**config.mk**
```make
export PLATFORM = ihp-sg13g2
export DESIGN_NAME = axi_lite_regfile
export DESIGN_NICKNAME = d
export VERILOG_FILES = /design/src/rtl/axi_regs_pkg.sv /design/src/rtl/axi_lite_wr_capture.sv /design/src/rtl/axi_lite_regfile.sv
export SDC_FILE = /design/constraint.sdc
export NUM_CORES = 1
export LEC_CHECK = 0
export BUFFER_PORTS_ARGS = -buffer_cell sg13g2_buf_1
export CAP_MARGIN = 40
export CORE_MARGIN = 17
export CORE_UTILIZATION = 35
export DETAILED_ROUTE_END_ITERATION = 8
export GPL_TIMING_DRIVEN = 1
export HOLD_SLACK_MARGIN = 0.03
export SLEW_MARGIN = 10
export SYNTH_ARGS = -nofsm -noshare
export SYNTH_HDL_FRONTEND = slang
export SYNTH_HIERARCHICAL = 1
export SYNTH_SLANG_ARGS = --single-unit
```
**constraint.sdc**
```tcl
create_clock -name s0_axi_aclk -period 1.7 [get_ports s0_axi_aclk]
set_input_delay 0.34 -clock s0_axi_aclk [delete_from_list [all_inputs] [get_ports s0_axi_aclk]]
set_output_delay 0.34 -clock s0_axi_aclk [all_outputs]
set_load 0.01 [all_outputs]
```
**src/rtl/axi_regs_pkg.sv**
```systemverilog
// axi_regs_pkg
// Shared constants and types for the AXI4-Lite register file:
//   - bus widths (32-bit data, 5-bit byte address, 4 byte strobes)
//   - register indices REG_CTRL0..REG_CTRL5 (RW), REG_STATUS, REG_ID (RO)
//   - write/read response codes
//   - default ID constant
//   - the captured write request and a byte-lane merge helper
package axi_regs_pkg;

  localparam int AXI_DATA_W  = 32;
  localparam int AXI_ADDR_W  = 5;
  localparam int AXI_STRB_W  = AXI_DATA_W / 8;
  localparam int NUM_RW_REGS = 6;

  typedef logic [2:0]            reg_idx_t;
  typedef logic [AXI_DATA_W-1:0] word_t;
  typedef logic [AXI_STRB_W-1:0] strb_t;

  localparam reg_idx_t REG_CTRL0  = 3'd0;
  localparam reg_idx_t REG_CTRL1  = 3'd1;
  localparam reg_idx_t REG_CTRL2  = 3'd2;
  localparam reg_idx_t REG_CTRL3  = 3'd3;
  localparam reg_idx_t REG_CTRL4  = 3'd4;
  localparam reg_idx_t REG_CTRL5  = 3'd5;
  localparam reg_idx_t REG_STATUS = 3'd6;
  localparam reg_idx_t REG_ID     = 3'd7;

  localparam word_t ID_VALUE_DEFAULT = 32'hA11E_0001;

  typedef enum logic [1:0] {
    RESP_OKAY   = 2'b00,
    RESP_SLVERR = 2'b10
  } axi_resp_e;

  // One complete write request, presented when both AW and W are held.
  typedef struct packed {
    reg_idx_t idx;
    word_t    data;
    strb_t    strb;
  } wr_req_t;

  function automatic logic is_rw_reg(reg_idx_t idx);
    return idx <= REG_CTRL5;
  endfunction

  // Replace only the byte lanes whose strobe bit is set.
  function automatic word_t merge_bytes(word_t old_w, word_t new_w, strb_t strb);
    word_t res;
    res = old_w;
    for (int i = 0; i < AXI_STRB_W; i++) begin
      if (strb[i]) res[8*i +: 8] = new_w[8*i +: 8];
    end
    return res;
  endfunction

endpackage

```
**src/rtl/axi_lite_wr_capture.sv**
```systemverilog
// axi_lite_wr_capture
// Independent AW and W capture slots for the AXI4-Lite write path.
//   clk, rst              : rising-edge clock, synchronous active-high reset
//   aw_idx/aw_valid/aw_ready : word index from the write address channel
//   w_data/w_strb/w_valid/w_ready : write data channel
//   resp_busy             : a write response is outstanding; blocks new captures
//   commit                : high for the cycle in which both slots are held;
//                           the top commits on the edge that ends this cycle
//   commit_req            : held address, data and strobes
module axi_lite_wr_capture
  import axi_regs_pkg::*;
(
  input  logic     clk,
  input  logic     rst,
  input  reg_idx_t aw_idx,
  input  logic     aw_valid,
  output logic     aw_ready,
  input  word_t    w_data,
  input  strb_t    w_strb,
  input  logic     w_valid,
  output logic     w_ready,
  input  logic     resp_busy,
  output logic     commit,
  output wr_req_t  commit_req
);

  logic     aw_held_q, aw_held_d;
  logic     w_held_q,  w_held_d;
  reg_idx_t aw_idx_q,  aw_idx_d;
  word_t    w_data_q,  w_data_d;
  strb_t    w_strb_q,  w_strb_d;

  assign aw_ready   = !rst && !aw_held_q && !resp_busy;
  assign w_ready    = !rst && !w_held_q  && !resp_busy;
  assign commit     = aw_held_q && w_held_q;
  assign commit_req = '{idx: aw_idx_q, data: w_data_q, strb: w_strb_q};

  always_comb begin
    // NOTE: every _d gets its current value first, so no path can infer a latch.
    aw_held_d = aw_held_q;
    w_held_d  = w_held_q;
    aw_idx_d  = aw_idx_q;
    w_data_d  = w_data_q;
    w_strb_d  = w_strb_q;

    if (commit) begin
      aw_held_d = 1'b0;
      w_held_d  = 1'b0;
    end
    // A slot's ready is low while it is held, so a capture never collides
    // with the commit that empties it.
    if (aw_valid && aw_ready) begin
      aw_held_d = 1'b1;
      aw_idx_d  = aw_idx;
    end
    if (w_valid && w_ready) begin
      w_held_d = 1'b1;
      w_data_d = w_data;
      w_strb_d = w_strb;
    end
  end

  always_ff @(posedge clk) begin
    // NOTE: sequential state uses <= so every flop samples pre-edge values.
    if (rst) begin
      aw_held_q <= 1'b0;
      w_held_q  <= 1'b0;
    end else begin
      aw_held_q <= aw_held_d;
      w_held_q  <= w_held_d;
    end
  end

  // Payload is only looked at while its held flag is set.
  always_ff @(posedge clk) begin
    aw_idx_q <= aw_idx_d;
    w_data_q <= w_data_d;
    w_strb_q <= w_strb_d;
  end

endmodule

```
**src/rtl/axi_lite_regfile.sv**
```systemverilog
// axi_lite_regfile
// AXI4-Lite slave with eight 32-bit registers at byte addresses 0x00..0x1C.
//   s0_axi_aclk / s0_axi_areset : clock, synchronous active-high reset
//   s0_axi_aw* / w* / b*        : write address, data and response channels
//   s0_axi_ar* / r*             : read address and data channels
//   reg_out   : registers 0..5 (RW), reg n at [32n+31:32n]
//   wr_pulse  : bit n high for one cycle after reg n is written
//   status_in : live value returned by reads of register 6
// Register 7 returns C_ID_VALUE. Writes to 6 and 7 answer SLVERR.
module axi_lite_regfile
  import axi_regs_pkg::*;
#(
  parameter int          C_S0_AXI_DATA_WIDTH = AXI_DATA_W,
  parameter int          C_S0_AXI_ADDR_WIDTH = AXI_ADDR_W,
  parameter logic [31:0] C_ID_VALUE          = ID_VALUE_DEFAULT
) (
  input  logic                               s0_axi_aclk,
  input  logic                               s0_axi_areset,
  input  logic [C_S0_AXI_ADDR_WIDTH-1:0]     s0_axi_awaddr,
  input  logic [2:0]                         s0_axi_awprot,
  input  logic                               s0_axi_awvalid,
  output logic                               s0_axi_awready,
  input  logic [C_S0_AXI_DATA_WIDTH-1:0]     s0_axi_wdata,
  input  logic [C_S0_AXI_DATA_WIDTH/8-1:0]   s0_axi_wstrb,
  input  logic                               s0_axi_wvalid,
  output logic                               s0_axi_wready,
  output logic [1:0]                         s0_axi_bresp,
  output logic                               s0_axi_bvalid,
  input  logic                               s0_axi_bready,
  input  logic [C_S0_AXI_ADDR_WIDTH-1:0]     s0_axi_araddr,
  input  logic [2:0]                         s0_axi_arprot,
  input  logic                               s0_axi_arvalid,
  output logic                               s0_axi_arready,
  output logic [C_S0_AXI_DATA_WIDTH-1:0]     s0_axi_rdata,
  output logic [1:0]                         s0_axi_rresp,
  output logic                               s0_axi_rvalid,
  input  logic                               s0_axi_rready,
  output logic [NUM_RW_REGS*AXI_DATA_W-1:0]  reg_out,
  output logic [NUM_RW_REGS-1:0]             wr_pulse,
  input  logic [AXI_DATA_W-1:0]              status_in
);

  logic clk;
  logic rst;
  assign clk = s0_axi_aclk;
  assign rst = s0_axi_areset;

  // Protection bits and the byte offset inside a word carry no meaning here.
  logic unused_inputs;
  assign unused_inputs = ^{s0_axi_awprot, s0_axi_arprot,
                           s0_axi_awaddr[1:0], s0_axi_araddr[1:0]};

  // ---------------------------------------------------------------- write side
  logic    commit;
  wr_req_t commit_req;

  word_t                  regs_q [NUM_RW_REGS];
  word_t                  regs_d [NUM_RW_REGS];
  logic [NUM_RW_REGS-1:0] wr_pulse_q, wr_pulse_d;
  logic                   bvalid_q, bvalid_d;
  axi_resp_e              bresp_q, bresp_d;

  axi_lite_wr_capture u_wr_capture (
    .clk        (clk),
    .rst        (rst),
    .aw_idx     (s0_axi_awaddr[4:2]),
    .aw_valid   (s0_axi_awvalid),
    .aw_ready   (s0_axi_awready),
    .w_data     (s0_axi_wdata),
    .w_strb     (s0_axi_wstrb),
    .w_valid    (s0_axi_wvalid),
    .w_ready    (s0_axi_wready),
    .resp_busy  (bvalid_q),
    .commit     (commit),
    .commit_req (commit_req)
  );

  // ----------------------------------------------------------------- read side
  reg_idx_t rd_idx;
  word_t    rd_word;
  logic     rvalid_q, rvalid_d;
  word_t    rdata_q,  rdata_d;

  assign rd_idx         = s0_axi_araddr[4:2];
  assign s0_axi_arready = !rst && !rvalid_q;

  // Reads see regs_q, so a read on the commit edge returns the old value.
  always_comb begin
    case (rd_idx)
      REG_STATUS: rd_word = status_in;
      REG_ID:     rd_word = C_ID_VALUE;
      default:    rd_word = regs_q[rd_idx];
    endcase
  end

  always_comb begin
    regs_d     = regs_q;
    wr_pulse_d = '0;
    bvalid_d   = bvalid_q;
    bresp_d    = bresp_q;
    rvalid_d   = rvalid_q;
    rdata_d    = rdata_q;

    // bvalid is low whenever a commit is possible, so the two branches
    // can never both apply.
    if (commit) begin
      bvalid_d = 1'b1;
      if (is_rw_reg(commit_req.idx)) begin
        regs_d[commit_req.idx]     = merge_bytes(regs_q[commit_req.idx],
                                                 commit_req.data, commit_req.strb);
        wr_pulse_d[commit_req.idx] = 1'b1;
        bresp_d                    = RESP_OKAY;
      end else begin
        bresp_d = RESP_SLVERR;
      end
    end else if (bvalid_q && s0_axi_bready) begin
      bvalid_d = 1'b0;
    end

    if (rvalid_q) begin
      if (s0_axi_rready) rvalid_d = 1'b0;
    end else if (s0_axi_arvalid && s0_axi_arready) begin
      rvalid_d = 1'b1;
      rdata_d  = rd_word;
    end
  end

  always_ff @(posedge clk) begin
    if (rst) begin
      // NOTE: the register array is reset because reg_out must read zero after
      // reset; an array that is only read after being written could skip this.
      for (int i = 0; i < NUM_RW_REGS; i++) regs_q[i] <= '0;
      wr_pulse_q <= '0;
      bvalid_q   <= 1'b0;
      bresp_q    <= RESP_OKAY;
      rvalid_q   <= 1'b0;
      rdata_q    <= '0;
    end else begin
      regs_q     <= regs_d;
      wr_pulse_q <= wr_pulse_d;
      bvalid_q   <= bvalid_d;
      bresp_q    <= bresp_d;
      rvalid_q   <= rvalid_d;
      rdata_q    <= rdata_d;
    end
  end

  // ------------------------------------------------------------------ outputs
  assign s0_axi_bvalid = bvalid_q;
  assign s0_axi_bresp  = bresp_q;
  assign s0_axi_rvalid = rvalid_q;
  assign s0_axi_rdata  = rdata_q;
  assign s0_axi_rresp  = RESP_OKAY;
  assign wr_pulse      = wr_pulse_q;

  always_comb begin
    for (int i = 0; i < NUM_RW_REGS; i++) reg_out[32*i +: 32] = regs_q[i];
  end

endmodule
```
**ihp-sg13g2_excerpts/config.mk**
```make
# From ihp-sg13g2/config.mk (excerpt)
# The design's config.mk overrides what is set with ?=.
export DONT_USE_CELLS += \
sg13g2_lgcp_1 \
sg13g2_sighold \
sg13g2_slgcp_1 \
sg13g2_dfrbp_2
export IO_PLACER_V ?= Metal2
export IO_PLACER_H ?= Metal3
export CORE_MARGIN ?= 17.5
export PLACE_DENSITY ?= 0.65
export MIN_ROUTING_LAYER    ?= Metal2
export MAX_ROUTING_LAYER    ?= Metal5
```
**ihp-sg13g2_excerpts/tech.lef**
```lef
# From ihp-sg13g2/lef/sg13g2_tech.lef (excerpt)
LAYER Metal1
  TYPE ROUTING ;
  DIRECTION HORIZONTAL ;
  PITCH 0.42 ;
  WIDTH 0.16 ;
END Metal1
LAYER Metal2
  TYPE ROUTING ;
  DIRECTION VERTICAL ;
  PITCH 0.48 ;
  WIDTH 0.20 ;
END Metal2
LAYER Metal3
  TYPE ROUTING ;
  DIRECTION HORIZONTAL ;
  PITCH 0.42 ;
  WIDTH 0.20 ;
END Metal3
LAYER Metal4
  TYPE ROUTING ;
  DIRECTION VERTICAL ;
  PITCH 0.48 ;
  WIDTH 0.20 ;
END Metal4
LAYER Metal5
  TYPE ROUTING ;
  DIRECTION HORIZONTAL ;
  PITCH 0.42 ;
  WIDTH 0.20 ;
END Metal5
# From ihp-sg13g2/lef/sg13g2_stdcell.lef (excerpt)
SITE CoreSite
  CLASS CORE ;
  SIZE 0.48 BY 3.78 ;
END CoreSite
```
**ihp-sg13g2_excerpts/setRC.tcl**
```tcl
# From ihp-sg13g2/setRC.tcl (excerpt)
# kohm/um and pF/um, for estimates until the routed wires are extracted.
set_layer_rc -layer Metal2 -resistance 2.53519E-03 -capacitance 1.69121E-04
set_layer_rc -layer Metal3 -resistance 1.54329E-03 -capacitance 1.82832E-04
set_layer_rc -layer Metal4 -resistance 6.31424E-04 -capacitance 1.66454E-04
set_layer_rc -layer Metal5 -resistance 6.84051E-04 -capacitance 8.57431E-05
set_wire_rc -signal -resistance 2.07259E-03 -capacitance 1.73072E-04
set_wire_rc -clock -resistance 2.48603E-03 -capacitance 1.44812E-04
```
**ihp-sg13g2_excerpts/cells.lib**
```liberty
/* Parts of the Liberty data used for synthesis and timing (excerpt, values as in the source). It
   holds, for a selection of cell families, the type with the most instances after synthesis of run
   1. It also covers part of the worst setup path after layout of run 1. Delay tables are given for
   some arcs of that path. Other cells, attributes and tables are omitted. */
/* ihp-sg13g2/lib/sg13g2_stdcell_typ_1p20V_25C.lib */
library (sg13g2_stdcell_typ_1p20V_25C) {
  delay_model : table_lookup;
  capacitive_load_unit (1,pf);
  leakage_power_unit : "1pW";
  time_unit : "1ns";
  voltage_unit : "1V";
  nom_temperature : 25;
  nom_voltage : 1.2;
  operating_conditions (sg13g2_stdcell_typ_1p20V_25C) {
    process : 1;
    temperature : 25;
    voltage : 1.2;
  }
  lu_table_template (TIMING_DELAY_7x7ds1) {
    variable_1 : input_net_transition;
    variable_2 : total_output_net_capacitance;
  }
  cell (sg13g2_buf_1) {
    area : 7.2576;
    pin (X) {
      direction : "output";
      function : "A";
      timing () {
        related_pin : "A";
        timing_sense : positive_unate;
        timing_type : combinational;
        cell_fall (TIMING_DELAY_7x7ds1) {
          index_1 ("0.0186, 0.0966, 0.174, 0.3294, 0.6408, 1.263, 2.5074");
          index_2 ("0.001, 0.0234, 0.039, 0.0648, 0.108, 0.18, 0.3");
          values ( \
            "0.0526983, 0.107891, 0.142774, 0.200168, 0.296146, 0.455843, 0.722237", \
            "0.0854813, 0.142136, 0.177085, 0.234525, 0.330515, 0.491617, 0.756459", \
            "0.105421, 0.163464, 0.198522, 0.256115, 0.352066, 0.511884, 0.778005", \
            "0.132725, 0.194589, 0.229552, 0.287209, 0.383192, 0.54323, 0.809102", \
            "0.16867, 0.237272, 0.27227, 0.32979, 0.425438, 0.585066, 0.851331", \
            "0.212305, 0.292907, 0.329177, 0.387075, 0.482603, 0.641712, 0.908017", \
            "0.262584, 0.362418, 0.402889, 0.463657, 0.559591, 0.719389, 0.985341" \
          );
        }
      }
    }
    pin (A) {
      direction : "input";
      capacitance : 0.00226339;
    }
  }
  cell (sg13g2_dfrbpq_1) {
    area : 48.9888;
    cell_leakage_power : 510.516;
    pin (Q) {
      direction : "output";
      function : "IQ";
    }
    pin (CLK) {
      direction : "input";
      capacitance : 0.00276968;
    }
    pin (D) {
      direction : "input";
      capacitance : 0.00141962;
    }
    pin (RESET_B) {
      direction : "input";
      capacitance : 0.00508666;
    }
    ff (IQ,IQN) {
      clear : "RESET_B'";
      clocked_on : "CLK";
      next_state : "D";
    }
  }
  cell (sg13g2_mux2_1) {
    area : 18.144;
    cell_leakage_power : 246.339;
    pin (X) {
      direction : "output";
      function : "(!S*A0)+(S*A1)";
    }
    pin (A0) {
      direction : "input";
      capacitance : 0.00278055;
    }
    pin (A1) {
      direction : "input";
      capacitance : 0.00288461;
    }
    pin (S) {
      direction : "input";
      capacitance : 0.00505031;
    }
  }
  cell (sg13g2_nand2_1) {
    area : 7.2576;
    cell_leakage_power : 81.2456;
    pin (Y) {
      direction : "output";
      function : "!(A*B)";
    }
    pin (A) {
      direction : "input";
      capacitance : 0.00288593;
    }
    pin (B) {
      direction : "input";
      capacitance : 0.00297812;
    }
  }
  cell (sg13g2_nor2_1) {
    area : 7.2576;
    pin (Y) {
      direction : "output";
      function : "!(A+B)";
      timing () {
        related_pin : "B";
        timing_sense : negative_unate;
        timing_type : combinational;
        cell_fall (TIMING_DELAY_7x7ds1) {
          index_1 ("0.0186, 0.0966, 0.174, 0.3294, 0.6408, 1.263, 2.5074");
          index_2 ("0.001, 0.0234, 0.039, 0.0648, 0.108, 0.18, 0.3");
          values ( \
            "0.0219387, 0.0737406, 0.108211, 0.165142, 0.260506, 0.419373, 0.68405", \
            "0.0431965, 0.119781, 0.157191, 0.215366, 0.310773, 0.469518, 0.734276", \
            "0.0545436, 0.154157, 0.198188, 0.261703, 0.359724, 0.518755, 0.783124", \
            "0.0688692, 0.205559, 0.262306, 0.339533, 0.449556, 0.615191, 0.880689", \
            "0.0873237, 0.280785, 0.358076, 0.459941, 0.597672, 0.790102, 1.0737", \
            "0.10902, 0.384406, 0.495475, 0.63532, 0.822689, 1.06863, 1.40788", \
            "0.131103, 0.515321, 0.67762, 0.882984, 1.14255, 1.48329, 1.92656" \
          );
        }
      }
    }
    pin (A) {
      direction : "input";
      capacitance : 0.00304068;
    }
    pin (B) {
      direction : "input";
      capacitance : 0.00291906;
    }
  }
  cell (sg13g2_nor2b_1) {
    area : 9.072;
    cell_leakage_power : 130.258;
    pin (Y) {
      direction : "output";
      function : "!(A+!B_N)";
    }
    pin (A) {
      direction : "input";
      capacitance : 0.00292348;
    }
    pin (B_N) {
      direction : "input";
      capacitance : 0.00226593;
    }
  }
  cell (sg13g2_o21ai_1) {
    area : 9.072;
    cell_leakage_power : 126.64;
    pin (Y) {
      direction : "output";
      function : "!((A1+A2)*B1)";
    }
    pin (A1) {
      direction : "input";
      capacitance : 0.00337155;
    }
    pin (A2) {
      direction : "input";
      capacitance : 0.0033406;
    }
    pin (B1) {
      direction : "input";
      capacitance : 0.00320963;
    }
  }
}
```
# --- After elaboration in Yosys (flattened, before gate mapping) ---
# Index checks and enable logic that the tools add are counted.
totals:
  inputBits: 91
  wordCells: 85
  ff_bits: 275
classes:
  reduce_logical: 23
  n_mux: 33
  magnitude_cmp: 6
  eq_ne: 2
  bitwise: 5
op_table:
  columns: ["op", "n"]
  rows:
  - ["binary-select mux 32 bit (select 3 bit)", 2]
  - ["bitwise mux 192 bit", 1]
  - ["2-to-1 mux 32 bit", 5]
  - ["demux 32 bit (select 3 bit)", 1]
  - ["2-to-1 mux 8 bit", 12]
  - ["one-hot mux 32 bit (2 select lines)", 1]
  - ["logical AND 1 bit", 12]
  - ["2-to-1 mux 1 bit", 9]
  - ["greater-or-equal comparator 4 bit, second input constant", 2]
  - ["inverter 3 -> 4 bit", 2]
  - ["== test 3 bit, second input constant", 2]
  - ["nonzero test 2 bit", 3]
  - ["zero test 1 bit", 5]
  - ["less-than comparator 3 x 4 -> 1 bit, second input constant", 1]
  - ["less-than comparator 4 x 1 -> 1 bit, second input constant", 1]
  - ["AND reduction 2 bit", 2]
  - ["demux 1 bit (select 3 bit)", 1]
  - ["greater-or-equal comparator 3 x 1 -> 1 bit, second input constant", 1]
  - ["<= comparator 3 bit, second input constant", 1]
  - ["inverter 1 bit", 3]
  - ["OR reduction 3 bit", 1]
  - ["2-to-1 mux 2 bit", 1]

# --- Logic depth before layout (Yosys ltp) ---
# Gate-level depths: netlist of run 1.
logic_depth:
  ltp_word: 8
  mapped_depth: 9
  depth_no_buf: 6

# --- Modules after synthesis ---
# The synthesis of run 1 kept the hierarchy.
modules_own_cells:
  columns: ["mod", "n_inst", "area_per_inst_um2", "seq_area_each_um2", "cells_each"]
  rows:
  - ["axi_lite_regfile", 1, 24529.3, 11414.4, 1351]
  - ["axi_lite_wr_capture", 1, 3017.3, 2008.5, 96]

# --- Worst setup path before layout of run 1 ---
# Ideal clock, no wire load.
synth_path:
  path_type: "input to output"
  start: "input s0_axi_areset"
  end: "output s0_axi_arready"
  t_required_ps: 1360
  arrival_ps: 959
  path_slack_ps: 401
  path_buffers: 4
  stages: 5
  path_cell_list: "buf_2 > buf_1 > buf_1 > buf_1 > nor2_1"
synth_between:
  elab_chain_cells: 2
synth_rtl:
  columns: ["item", "line_no", "text"]
  rows:
  - ["start, declared", "axi_lite_regfile.sv:18", "input logic s0_axi_areset,"]
  - ["zero test 1 bit", "axi_lite_regfile.sv:85", "assign s0_axi_arready = !rst && !rvalid_q;"]
  - ["logical AND 1 bit", "axi_lite_regfile.sv:85", null]
  - ["end, declared", "axi_lite_regfile.sv:33", "output logic s0_axi_arready,"]
# No other way between the ends.

# --- Final worst setup path of run 1 ---
layout_path:
  start: "register u_wr_capture.aw_idx_q[0]"
  end: "register regs_q (netlist bit reg_out[19])"
layout_between:
  elab_chain_cells: 8
layout_rtl:
  columns: ["item", "line_no", "text"]
  rows:
  - ["start, declared", "axi_lite_wr_capture.sv:29", "reg_idx_t aw_idx_q, aw_idx_d;"]
  - ["start signal, assigned", "axi_lite_wr_capture.sv:76", "aw_idx_q <= aw_idx_d;"]
  - ["inverter 3 -> 4 bit (not written as such)", "axi_lite_regfile.sv:109", "regs_d[commit_req.idx] = merge_bytes(regs_q[commit_req.idx],"]
  - ["binary-select mux 32 bit (select 3 bit)", "axi_lite_regfile.sv:109", null]
  - ["2-to-1 mux 32 bit (not written as such) (2 in a row)", "axi_lite_regfile.sv:109", null]
  - ["2-to-1 mux 8 bit", "axi_regs_pkg.sv:51", "if (strb[i]) res[8*i +: 8] = new_w[8*i +: 8];"]
  - ["2-to-1 mux 8 bit", "axi_lite_regfile.sv:108", "if (is_rw_reg(commit_req.idx)) begin"]
  - ["2-to-1 mux 8 bit", "axi_lite_regfile.sv:106", "if (commit) begin"]
  - ["bitwise mux 192 bit", "axi_lite_regfile.sv:109", null]
  - ["end signal, assigned", "axi_lite_regfile.sv:139", "regs_q <= regs_d;"]
  - ["end, declared", "axi_lite_regfile.sv:57", "word_t regs_q [NUM_RW_REGS];"]
# Several ways; a longest one is shown, not always the timed one. The select of a mux whose other input is x is not followed.
# A chain may end at the register's enable or synchronous reset.

# --- Cells and area after synthesis of run 1, for the excerpt's cell types ---
synth_cell_usage:
  columns: ["cell_type", "n", "area_um2"]
  rows:
  - ["dfrbpq_1", 274, 13422.9]
  - ["mux2_1", 194, 3519.9]
  - ["o21ai_1", 96, 870.9]
  - ["nand2_1", 92, 667.7]
  - ["nor2b_1", 81, 734.8]
  - ["nor2_1", 70, 508.0]
  - ["buf_1", 67, 486.3]
  - ["other types (27)", 573, 7336.0]
  - ["total", 1447, 27546.6]

# --- Cell delays on the worst setup path of the routed design of run 1 ---
# With extracted wires. A load is pins plus wire; the timer also models wire resistance, so a delay can differ from the table's value at that load.
layout_launch:
  path_type: "register to register"
  launch_clk_at_ns: 0.2689
layout_path_arcs:
  columns: ["cell_type", "pins", "edge_in_out", "input_wire_delay_ns", "input_transition_ns", "fanout", "load_cap_pF", "cell_delay_ns"]
  rows:
  - ["dfrbpq_1", "CLK to Q", "rise to rise", 0.0000, 0.0244, 7, 0.0608, 0.3273]
  - ["buf_8", "A to X", "rise to rise", 0.0019, 0.2502, 8, 0.0469, 0.1548]
  - ["inv_1", "A to Y", "rise to fall", 0.0002, 0.0448, 4, 0.0186, 0.0744]
  - ["buf_1", "A to X", "fall to fall", 0.0001, 0.0673, 7, 0.0569, 0.2023]
  - ["a22oi_1", "B2 to Y", "fall to rise", 0.0027, 0.1803, 1, 0.0076, 0.1414]
  - ["nor2_1", "B to Y", "rise to fall", 0.0001, 0.1143, 1, 0.0070, 0.0677]
  - ["o21ai_1", "A1 to Y", "fall to rise", 0.0001, 0.0451, 6, 0.0411, 0.3559]
  - ["o21ai_1", "A1 to Y", "rise to fall", 0.0012, 0.4239, 1, 0.0050, 0.1476]
layout_capture:
  arrival_ns: 1.7465
  t_required_ns: 1.8310
  path_slack_ns: 0.0845

==> results of run 1 <==
critical path: stages, from the launching register on:
cell	delay, ns
dfrbpq_1	0.33
buf_8	0.15
inv_1	0.07
buf_1	0.20
a22oi_1	0.14
nor2_1	0.07
o21ai_1	0.36
o21ai_1	0.15
registers in the layout, summed over array words and instances (netlist names):
register                cells
reg_out                   192
s0_axi_bresp                1
s0_axi_bvalid               1
s0_axi_rdata               32
s0_axi_rvalid               1
u_wr_capture/aw_held_q      1
u_wr_capture/aw_idx_q       3
u_wr_capture/w_data_q      32
u_wr_capture/w_held_q       1
u_wr_capture/w_strb_q       4
wr_pulse                    6
layout make-up:
class,count,share of cell area
Clock buffer,50,0.06555
Inverter,39,0.006293
Multi-Input combinational cell,970,0.3520
Sequential cell,274,0.3879
Tie cell,277,0.05810
Timing Repair Buffer,557,0.1302
cells in the final DEF (no fill, tap or decap):
master and n:
mux2_2 7, nand3b_1 83, inv_1 38, buf_4 21
nand2b_2 1, inv_4 1, a221oi_1 61, a22oi_1 38
tiehi 274, tielo 3, or3_1 6, or2_1 15
nand2_2 6, nor2_2 7, nor2_1 70, buf_16 50
nand2b_1 12, buf_8 12, nor3_2 1, nor2b_1 80
a21oi_1 74, a21o_1 9, nand3_1 7, o21ai_1 96
buf_1 462, dfrbpq_1 274, mux2_1 194, and3_1 1
nor2b_2 1, nand2_1 91, and2_1 5, mux4_1 34
buf_2 62, nor3_1 45, nor4_1 26
final timing paths:
check,startpoint,end,slack (ns)
worst max-delay path,u_wr_capture/aw_idx_q[0],reg_out[19],0.08
worst min-delay path,s0_axi_wdata[17],u_wr_capture/w_data_q[17],0.26
worst max register to register,u_wr_capture/aw_idx_q[0],reg_out[19],0.08
worst min register to register,s0_axi_bresp[1],s0_axi_bresp[1],0.30
what timing repair did:
| action | in CTS | in global routing |
|---|---|---|
| setup buffers | 0 | 11 |
| endpoints found under the setup margin | 0 | 68 |
| gates resized for setup | 0 | 2 |
through the flow:
step                      setup TNS [ns]  utilization
after detailed placement        -0.02225       0.4173
final                                  0       0.4481
after floorplan                        0            -
after global routing                   0       0.4481
after CTS                              0       0.4467
after global placement                 0       0.4173
synthesized netlist by cell type:
cell      number  area, um^2
a21o_1         9       114.3
a21oi_1       74       671.3
a221oi_1      61       885.4
a22oi_1       38       412.2
and2_1         5       45.36
and3_1         1       12.70
buf_1         67       486.3
buf_16         5       226.8
buf_2         65       589.7
buf_4         17       246.8
buf_8          7       165.1
dfrbpq_1     274       13420
inv_1         38       206.8
inv_4          1       10.89
mux2_1       194        3520
mux2_2         7       139.7
mux4_1        34        1295
nand2_1       92       667.7
nand2_2        5       54.43
nand2b_1      12       108.9
nand2b_2       1       14.52
nand3_1        7       63.50
nand3b_1      83        1054
nor2_1        70       508.0
nor2_2         7       76.20
nor2b_1       81       734.8
nor3_1        45       408.2
nor3_2         1       16.33
nor4_1        26       283.0
o21ai_1       96       870.9
or2_1         15       136.1
or3_1          6       76.20
tiehi          2       14.52
tielo          1       7.258
cells by family after synthesis:
family | Yosys count | synth area share
AO/OA/AOI/OAI | 278 | 0.1072
buffers and inverters | 200 | 0.07015
flip-flops | 274 | 0.4873
multiplexers | 235 | 0.1799
other | 3 | 0.0007904
AND/OR/NAND/NOR | 457 | 0.1547
power groups by stage:
| stage | logic, mW | clock network (mW) | registers (mW) |
|---|---|---|---|
| CTS | 2.22 | 6.43 | 9.31 |
| global route | 2.45 | 6.67 | 9.33 |
| detailed placement | 2.21 | 0 | 9.38 |
| finish | 2.27 | 6.42 | 9.30 |
| global placement | 2.18 | 0 | 9.36 |
| floorplan | 1.55 | 0 | 9.30 |
per-layer routing:
layer | part of all wire | vias to the layer above | track usage | wire length, um
Metal3 | 0.48 | 448 | 0.1896 | 40610
Metal4 | 0.042 | 4 | 0.003483 | 3574
Metal1 | - | 6603 | - | -
Metal2 | 0.48 | 6346 | 0.2498 | 40300
Metal5 | 0.00077 | - | 0 | 65
==> metrics.cfg, run 1 <==
[status]
status=complete, no violations

[flow_run]
maxCapViolations=0

[detailed_routing]
via_per_inst=6.184
drc=0
num_vias=13400
drt_iter0_markers=935
wl_per_cell_um=39.02
routed_wl_mm=84.55
postRouteAntennaNets=0
dr.pass1.iters=5

[clock_network]
cts_buffers=44
clock_sink_count=274
h-tree-depth=3
clockBufferDepth=3
tritoncts=done
insertion_delay_ns=0.27
path_clk_slew_ns=0.02
root_buffer=buf_16
ctsHoldBuffers=0

[pwr]
p_leak_nw=2841
power.share.switching=0.2029
power.density_nw_per_um2=519.9
power_frac_seq=0.517
intPower_mw=14.34
ir_drop_mv=7.427
finalPower_mw=17.99
p_switching_mw=3.650
comb_power_share=0.126
pwr-share-clk=0.357

[timing]
slew_headroom=0.8310
period_needed_ns=1.615
final.setup.worst_slack_ns=0.08451
final.setup_skew_ns=0.008173
setup_viol=0
max_clock_freq_ghz=0.6190
hold_viol_final=0
min_period_over_period=0.9503
fanout_violations=0
hold_slack_ns=0.2552
tightest_slew_ns=0.4239
rsz0062_at_grt=false
drv_slew=0

[cells_and_area]
area_growth_pct=25.60
final_area_um2=34600
multi_input_area_um2=12180
num_antenna_cells=0
fillers=4635
layout.cells.non_filler=2167
finalNetCount=2254
regArea_um2=13420
drive_gt1_frac=0.07799

[global_routing]
antenna_found_initial=1
grt_pass1_vias=13530
grt_pass1_wl_mm=118.8
track_usage=0.1094
grt_max_degree=9
overflow=0

[yosys]
synth_cell_types=34
ys_seq_area_frac=0.4873
postSynthAreaPerCell_um2=19.04
syn_area_um2=27550
yosys_warnings=4
syn_inst=1447
ys_ff_latch=274

[floorplan]
die_h_um=314.6
start_util=0.3568
fp.coreArea_um2=77220
die_x_um=314.6
dieArea_um2=98940
num_rows=73
taps=0
io_pins=330

[place]
dpl.cell_count=2106
gp_congestion=0.5536
place_ws_ns=-0.01999
io_buffer_count=316
place_area_um2=32220
hpwl_mm=67.46

[setup_path]
crit_path_end_kind=register
critPathArrivalTime_ns=1.75
path_class=register to register
cp_max_fo=8
worstSetupStartpointType=register
r2r_cells=7
critPathRequiredTime_ns=1.83

[min_path]
whs_path_depth=2
hold_class=primary input to register

Note: power is estimated with default switching activity, not from simulation.
==> run 2: changes to the inputs <==
--- a/config.mk
+++ b/config.mk
@@ -7,11 +7,15 @@
 export LEC_CHECK = 0
 export BUFFER_PORTS_ARGS = -buffer_cell sg13g2_buf_1
 export CAP_MARGIN = 40
+export CELL_PAD_IN_SITES_DETAIL_PLACEMENT = 1
+export CELL_PAD_IN_SITES_GLOBAL_PLACEMENT = 2
 export CORE_MARGIN = 17
 export CORE_UTILIZATION = 35
 export DETAILED_ROUTE_END_ITERATION = 8
 export GPL_TIMING_DRIVEN = 1
 export HOLD_SLACK_MARGIN = 0.03
+export PLACE_DENSITY_LB_ADDON = 0.1
+export REMOVE_ABC_BUFFERS = 1
 export SLEW_MARGIN = 10
 export SYNTH_ARGS = -nofsm -noshare
 export SYNTH_HDL_FRONTEND = slang
==> metrics.cfg, run 2 (synthesized netlist as in run 1, its figures left out) <==
[min_path]
hp-start=s0_axi_wdata[16]
hold_class=primary input to register

[timing]
fanout_violations=0  ; unchanged
hold_viol_final=0  ; unchanged
hold_slack_ns=0.2534  ; -0.001813 ns
fin_setup_tns_ns=0  ; unchanged
drv_slew=0  ; unchanged
final.setup_skew_ns=0.005194  ; -0.002979 ns
min_period_over_period=0.9250  ; -0.02531
max_clock_freq_ghz=0.6359  ; +2.7%
setup_viol=0  ; unchanged
tightest_slew_ns=0.4462  ; +0.02230 ns
period_needed_ns=1.572  ; -0.04303 ns
rsz0062_at_grt=false
slew_headroom=0.8221  ; -0.008895

[floorplan]
dieArea_um2=98940  ; unchanged
die_h_um=314.6  ; unchanged
start_util=0.3568  ; unchanged
fp.coreArea_um2=77220  ; unchanged
io_pins=330  ; unchanged
die_x_um=314.6  ; unchanged
taps=0  ; unchanged
num_rows=73  ; unchanged

[cells_and_area]
final_common_cell=buf_1
fillers=5234  ; +13%
drive_gt1_frac=0.09020  ; +0.01221
mostFrequentLayoutCells=454 x buf_1, 274 x tiehi, 273 x dfrbpq_1
largest_reg_flops=192  ; unchanged
area_growth_pct=27.24
utilization=0.4539  ; +0.005851
final_area_um2=35050  ; +1.3%
num_antenna_cells=0  ; unchanged
finalNetCount=2271  ; +0.75%

[detailed_routing]
drc=0  ; unchanged
wl_per_cell_um=40.22  ; +3.1%
routed_wl_mm=87.85  ; +3.9%
num_vias=13070  ; -2.5%
drt_iter0_markers=689  ; -26%
via_per_inst=5.984  ; -3.2%
dr.pass1.iters=5  ; unchanged
postRouteAntennaNets=0  ; unchanged

[clock_network]
insertion_delay_ns=0.27  ; about the same
h-tree-depth=3  ; unchanged
clock_sink_count=274  ; unchanged
cts_buffers=44  ; unchanged
clockBufferDepth=3  ; unchanged
path_clk_slew_ns=0.03  ; about the same
tritoncts=done
root_buffer=buf_16

[setup_path]
crit_path_start=u_wr_capture/aw_idx_q[0]
worstSetupStartpointType=register
critPathArrivalTime_ns=1.70  ; -0.05 ns
max_stage_delay_ns=0.30  ; -0.06 ns
cp_common_cell=o21ai_1
critPathRequiredTime_ns=1.83  ; about the same
path_class=register to register
cp_max_fo=8  ; unchanged
cp_slowest_cell=nand3b_1
crit_path_end_kind=register
path_cells=buf_1 > nor3_1 > a21oi_1 > o21ai_1 > nand3b_1 > o21ai_1
rr_startpoint=u_wr_capture/aw_idx_q[0]

[pwr]
p_leak_nw=2641  ; -7.0%
ir_drop_mv=11.39  ; +53%
power.density_nw_per_um2=517.4  ; -0.48%

[global_routing]
grt_max_degree=9  ; unchanged
grt_pass1_vias=14180  ; +4.8%
overflow=0  ; unchanged
grt_pass1_wl_mm=124.8  ; +5.0%
antenna_found_initial=0  ; -1
track_usage=0.1146  ; +0.005220

[place]
io_buffer_count=316  ; unchanged
gp_congestion=0.5214  ; -5.8%
place_area_um2=32710  ; +1.5%
hpwl_mm=69.37  ; +2.8%

[flow_run]
maxCapViolations=0  ; unchanged

[status]
status=complete, no violations

[run 2: final cells by class]
cell class	count	area, um^2	area share
flip-flops and latches	274	13420	0.3830
tie cells	277	2010	0.05735
repair buffers	574	4946	0.1411
multi-input cells	970	12190	0.3476
inverters	39	217.7	0.006212
clock buffers	50	2268	0.06470
[run 2: per-stage QoR]
step,power (mW),setup slack [ns],cells
detailed placement,11.74,0.03147,2128
floorplan,10.53,-0.7925,1560
CTS,18.16,0.009703,2178
global placement,11.71,0.04960,2128
global route,18.66,0.01273,2184
finish,18.14,0.1275,2184
[run 2: path summary, 6_finish.rpt]
check,to,slack [ns],depth (start not counted)
worst min-delay path,u_wr_capture/w_data_q[16],0.25,2
worst max-delay path,reg_out[97],0.13,6
worst min register to register,s0_axi_rdata[18],0.31,2
worst max register to register,reg_out[97],0.13,6
[run 2: worst max-delay path: cells and delay by family (launching register included)]
kind,cells,cell delay (ns)
simple gates,2,0.58
compound gates,3,0.37
flops,1,0.24
buf+inv,1,0.24
[run 2: timing repair]
action,4_1_cts,5_1_grt
endpoints found under the setup margin,0,51
setup buffers,0,6
gates resized for setup,0,6
hold buffers,0,0
[run 2: routing by layer]
layer | wire length (um) | vias up | global-route usage
Metal3 | 41660 | 131 | 0.1948
Metal5 | 0 | - | 0
Metal2 | 45000 | 6287 | 0.2689
Metal4 | 1188 | 0 | 0.001204
Metal1 | - | 6652 | -
[run 2: where the power goes]
| group | switching [mW] | internal (mW) | total (mW) |
|---|---|---|---|
| Sequential | 0.184 | 9.12 | 9.30 |
| Clock | 2.17 | 4.28 | 6.45 |
| Combinational | 1.38 | 1.00 | 2.38 |
| Total | 3.74 | 14.4 | 18.1 |
==> run 3: changes to the inputs <==
--- a/config.mk
+++ b/config.mk
@@ -10,7 +10,7 @@
 export CELL_PAD_IN_SITES_DETAIL_PLACEMENT = 1
 export CELL_PAD_IN_SITES_GLOBAL_PLACEMENT = 2
 export CORE_MARGIN = 17
-export CORE_UTILIZATION = 35
+export CORE_UTILIZATION = 25
 export DETAILED_ROUTE_END_ITERATION = 8
 export GPL_TIMING_DRIVEN = 1
 export HOLD_SLACK_MARGIN = 0.03
==> constraint.sdc (replaced) <==
create_clock -name s0_axi_aclk -period 1.7 [get_ports s0_axi_aclk]
set_input_delay 0.255 -clock s0_axi_aclk [delete_from_list [all_inputs] [get_ports s0_axi_aclk]]
set_output_delay 0.255 -clock s0_axi_aclk [all_outputs]
set_load 0.01 [all_outputs]
==> metrics.cfg, run 3 (synthesized netlist as in run 1, its figures left out) <==
[status]
status=complete, no violations

[setup_path]
rr_endpoint=reg_out[62]
cp_max_fo=7  ; -1
cp_top_family=buffers and inverters
path_class=register to register
crit_buf_inv=4  ; +3
path_cells=buf_4 > buf_2 > buf_8 > mux2_1 > a221oi_1 > a221oi_1 > buf_1 > mux2_1
crit_path_end_kind=register
worstSetupStartpointType=register
r2r_cells=8  ; +2
cp_slowest_cell=dfrbpq_1
rr_startpoint=u_wr_capture/aw_idx_q[2]
rrSetupSlack_ns=0.11  ; about the same
critPathRequiredTime_ns=1.87  ; +0.04 ns
critPathArrivalTime_ns=1.76  ; +0.06 ns
max_stage_delay_ns=0.29  ; about the same

[flow_run]
maxCapViolations=0  ; unchanged

[timing]
final.setup_skew_ns=0.007853  ; +0.002658 ns
setup_viol=0  ; unchanged
rsz0062_at_grt=false
slew_headroom=0.8005  ; -0.02155
fanout_violations=0  ; unchanged
tightest_slew_ns=0.5002  ; +0.05405 ns
hold_viol_final=0  ; unchanged
hold_slack_ns=0.1562  ; -0.09724 ns
period_needed_ns=1.587  ; +0.01468 ns
drv_slew=0  ; unchanged
fin_setup_tns_ns=0  ; unchanged
max_clock_freq_ghz=0.6301  ; -0.92%
min_period_over_period=0.9336  ; +0.008635

[floorplan]
die_x_um=366.0  ; +16%
io_pins=330  ; unchanged
start_util=0.2529  ; -0.1038
num_rows=87  ; +19%
die_h_um=366.0  ; +16%
fp.coreArea_um2=108900  ; +41%
taps=0  ; unchanged
dieArea_um2=133900  ; +35%

[cells_and_area]
drive_gt1_frac=0.08453  ; -0.005675
finalNetCount=2252  ; -0.84%
largest_reg_flops=192  ; unchanged
mostFrequentLayoutCells=444 x buf_1, 274 x dfrbpq_1, 274 x tiehi
utilization=0.3192  ; -0.1348
layout.cells.non_filler=2165  ; -0.87%
num_antenna_cells=0  ; unchanged
final_common_cell=buf_1
area_growth_pct=26.19

[clock_network]
root_buffer=buf_16
insertion_delay_ns=0.29  ; +0.02 ns
cts_buffers=44  ; unchanged
clockBufferDepth=3  ; unchanged
ctsHoldBuffers=0  ; unchanged
path_clk_slew_ns=0.03  ; about the same
ctsResizeCount=0  ; unchanged
tritoncts=done
clock_sink_count=274  ; unchanged
h-tree-depth=3  ; unchanged
cts_setup_buffers=0  ; unchanged

[pwr]
finalPower_mw=18.18  ; +0.25%
p_switching_mw=3.828  ; +2.5%
intPower_mw=14.35  ; -0.34%
power.density_nw_per_um2=523.0  ; +1.1%
ir_drop_mv=14.21  ; +25%
pwr-share-clk=0.359  ; +0.003
power.share.switching=0.2106  ; +0.004557
p_leak_nw=4645  ; +76%
power_frac_seq=0.511  ; -0.002
comb_power_share=0.130  ; about the same

[detailed_routing]
num_vias=12820  ; -1.9%
wl_per_cell_um=44.21  ; +9.9%
dr.pass1.iters=4  ; -1
drc=0  ; unchanged
routed_wl_mm=95.71  ; +9.0%
drt_iter0_markers=583  ; -15%
via_per_inst=5.922  ; -1.0%
postRouteAntennaNets=0  ; unchanged

[global_routing]
grt_pass1_wl_mm=132.1  ; +5.9%
gr-max-usage-layer=Metal2
overflow=0  ; unchanged
use_metal3=0.1628  ; -0.03202
grt_pass1_vias=14060  ; -0.88%
grt_max_degree=9  ; unchanged
use_metal2=0.2073  ; -0.06166
antenna_found_initial=0  ; unchanged
track_usage=0.09163  ; -0.02295
metal4_usage=0  ; -0.001204

[min_path]
hp-start=s0_axi_wdata[5]
whs_path_depth=2  ; unchanged
hold_class=primary input to register
min_to=u_wr_capture/w_data_q[5]

[place]
gp_congestion=0.5402  ; +3.6%
dpl.cell_count=2103  ; -1.2%
hpwl_mm=75.93  ; +9.4%
io_buffer_count=316  ; unchanged

## run 3: cell count changes in the layout (fill, tap and decap cells not counted), sizes merged
cell	previous run	this run
buf	624	605
## run 3: layout make-up
class | instances | area, um^2
Clock buffer | 50 | 2268
Fill cell | 7730 | 74160
Inverter | 39 | 217.7
Multi-Input combinational cell | 970 | 12170
Sequential cell | 274 | 13420
Tie cell | 277 | 2010
Timing Repair Buffer | 555 | 4672
## run 3: worst reg2reg max path, delay by kind of cell, from the launching register on
family / cells / stage delay, ns
compound gates: 2 / 0.23
buf+inv: 4 / 0.64
flops: 1 / 0.29
mux: 2 / 0.31
## run 3: worst max-delay path by stage
stage,startpoint,end,slack (ns),cells past startpoint
5_1_grt,u_wr_capture/aw_idx_q[1],reg_out[4],0.01,7
4_1_cts,u_wr_capture/aw_idx_q[1],reg_out[111],0.02,6
2_1_floorplan,u_wr_capture/aw_idx_q[0],reg_out[43],-0.79,5
6_report,u_wr_capture/aw_idx_q[2],reg_out[62],0.11,8
3_5_place_dp,u_wr_capture/aw_idx_q[1],reg_out[47],0.03,6
3_3_place_gp,u_wr_capture/aw_idx_q[1],reg_out[15],0.07,6
## run 3: routing by layer
metal | part of all wire | wire, um
Metal5 | 0.0012 | 117
Metal2 | 0.50 | 47850
Metal3 | 0.49 | 47090
Metal4 | 0.0069 | 658
## run 3: power groups by stage
stage	Clock [mW]	Sequential (mW)	Combinational (mW)
final	6.53	9.29	2.36
after global routing	6.87	9.32	2.59
after CTS	6.62	9.30	2.36
after detailed placement	0	9.37	2.35
after global placement	0	9.36	2.34
after floorplan	0	9.44	1.09
## run 3: metrics by stage
stage          cell area [um^2]  setup WS (ns)
5_1_grt                   34760        0.01417
4_1_cts                   34650        0.02028
3_3_place_gp              32380        0.07425
3_5_place_dp              32380        0.02902
2_1_floorplan             27820        -0.7925
6_report                  34760         0.1129
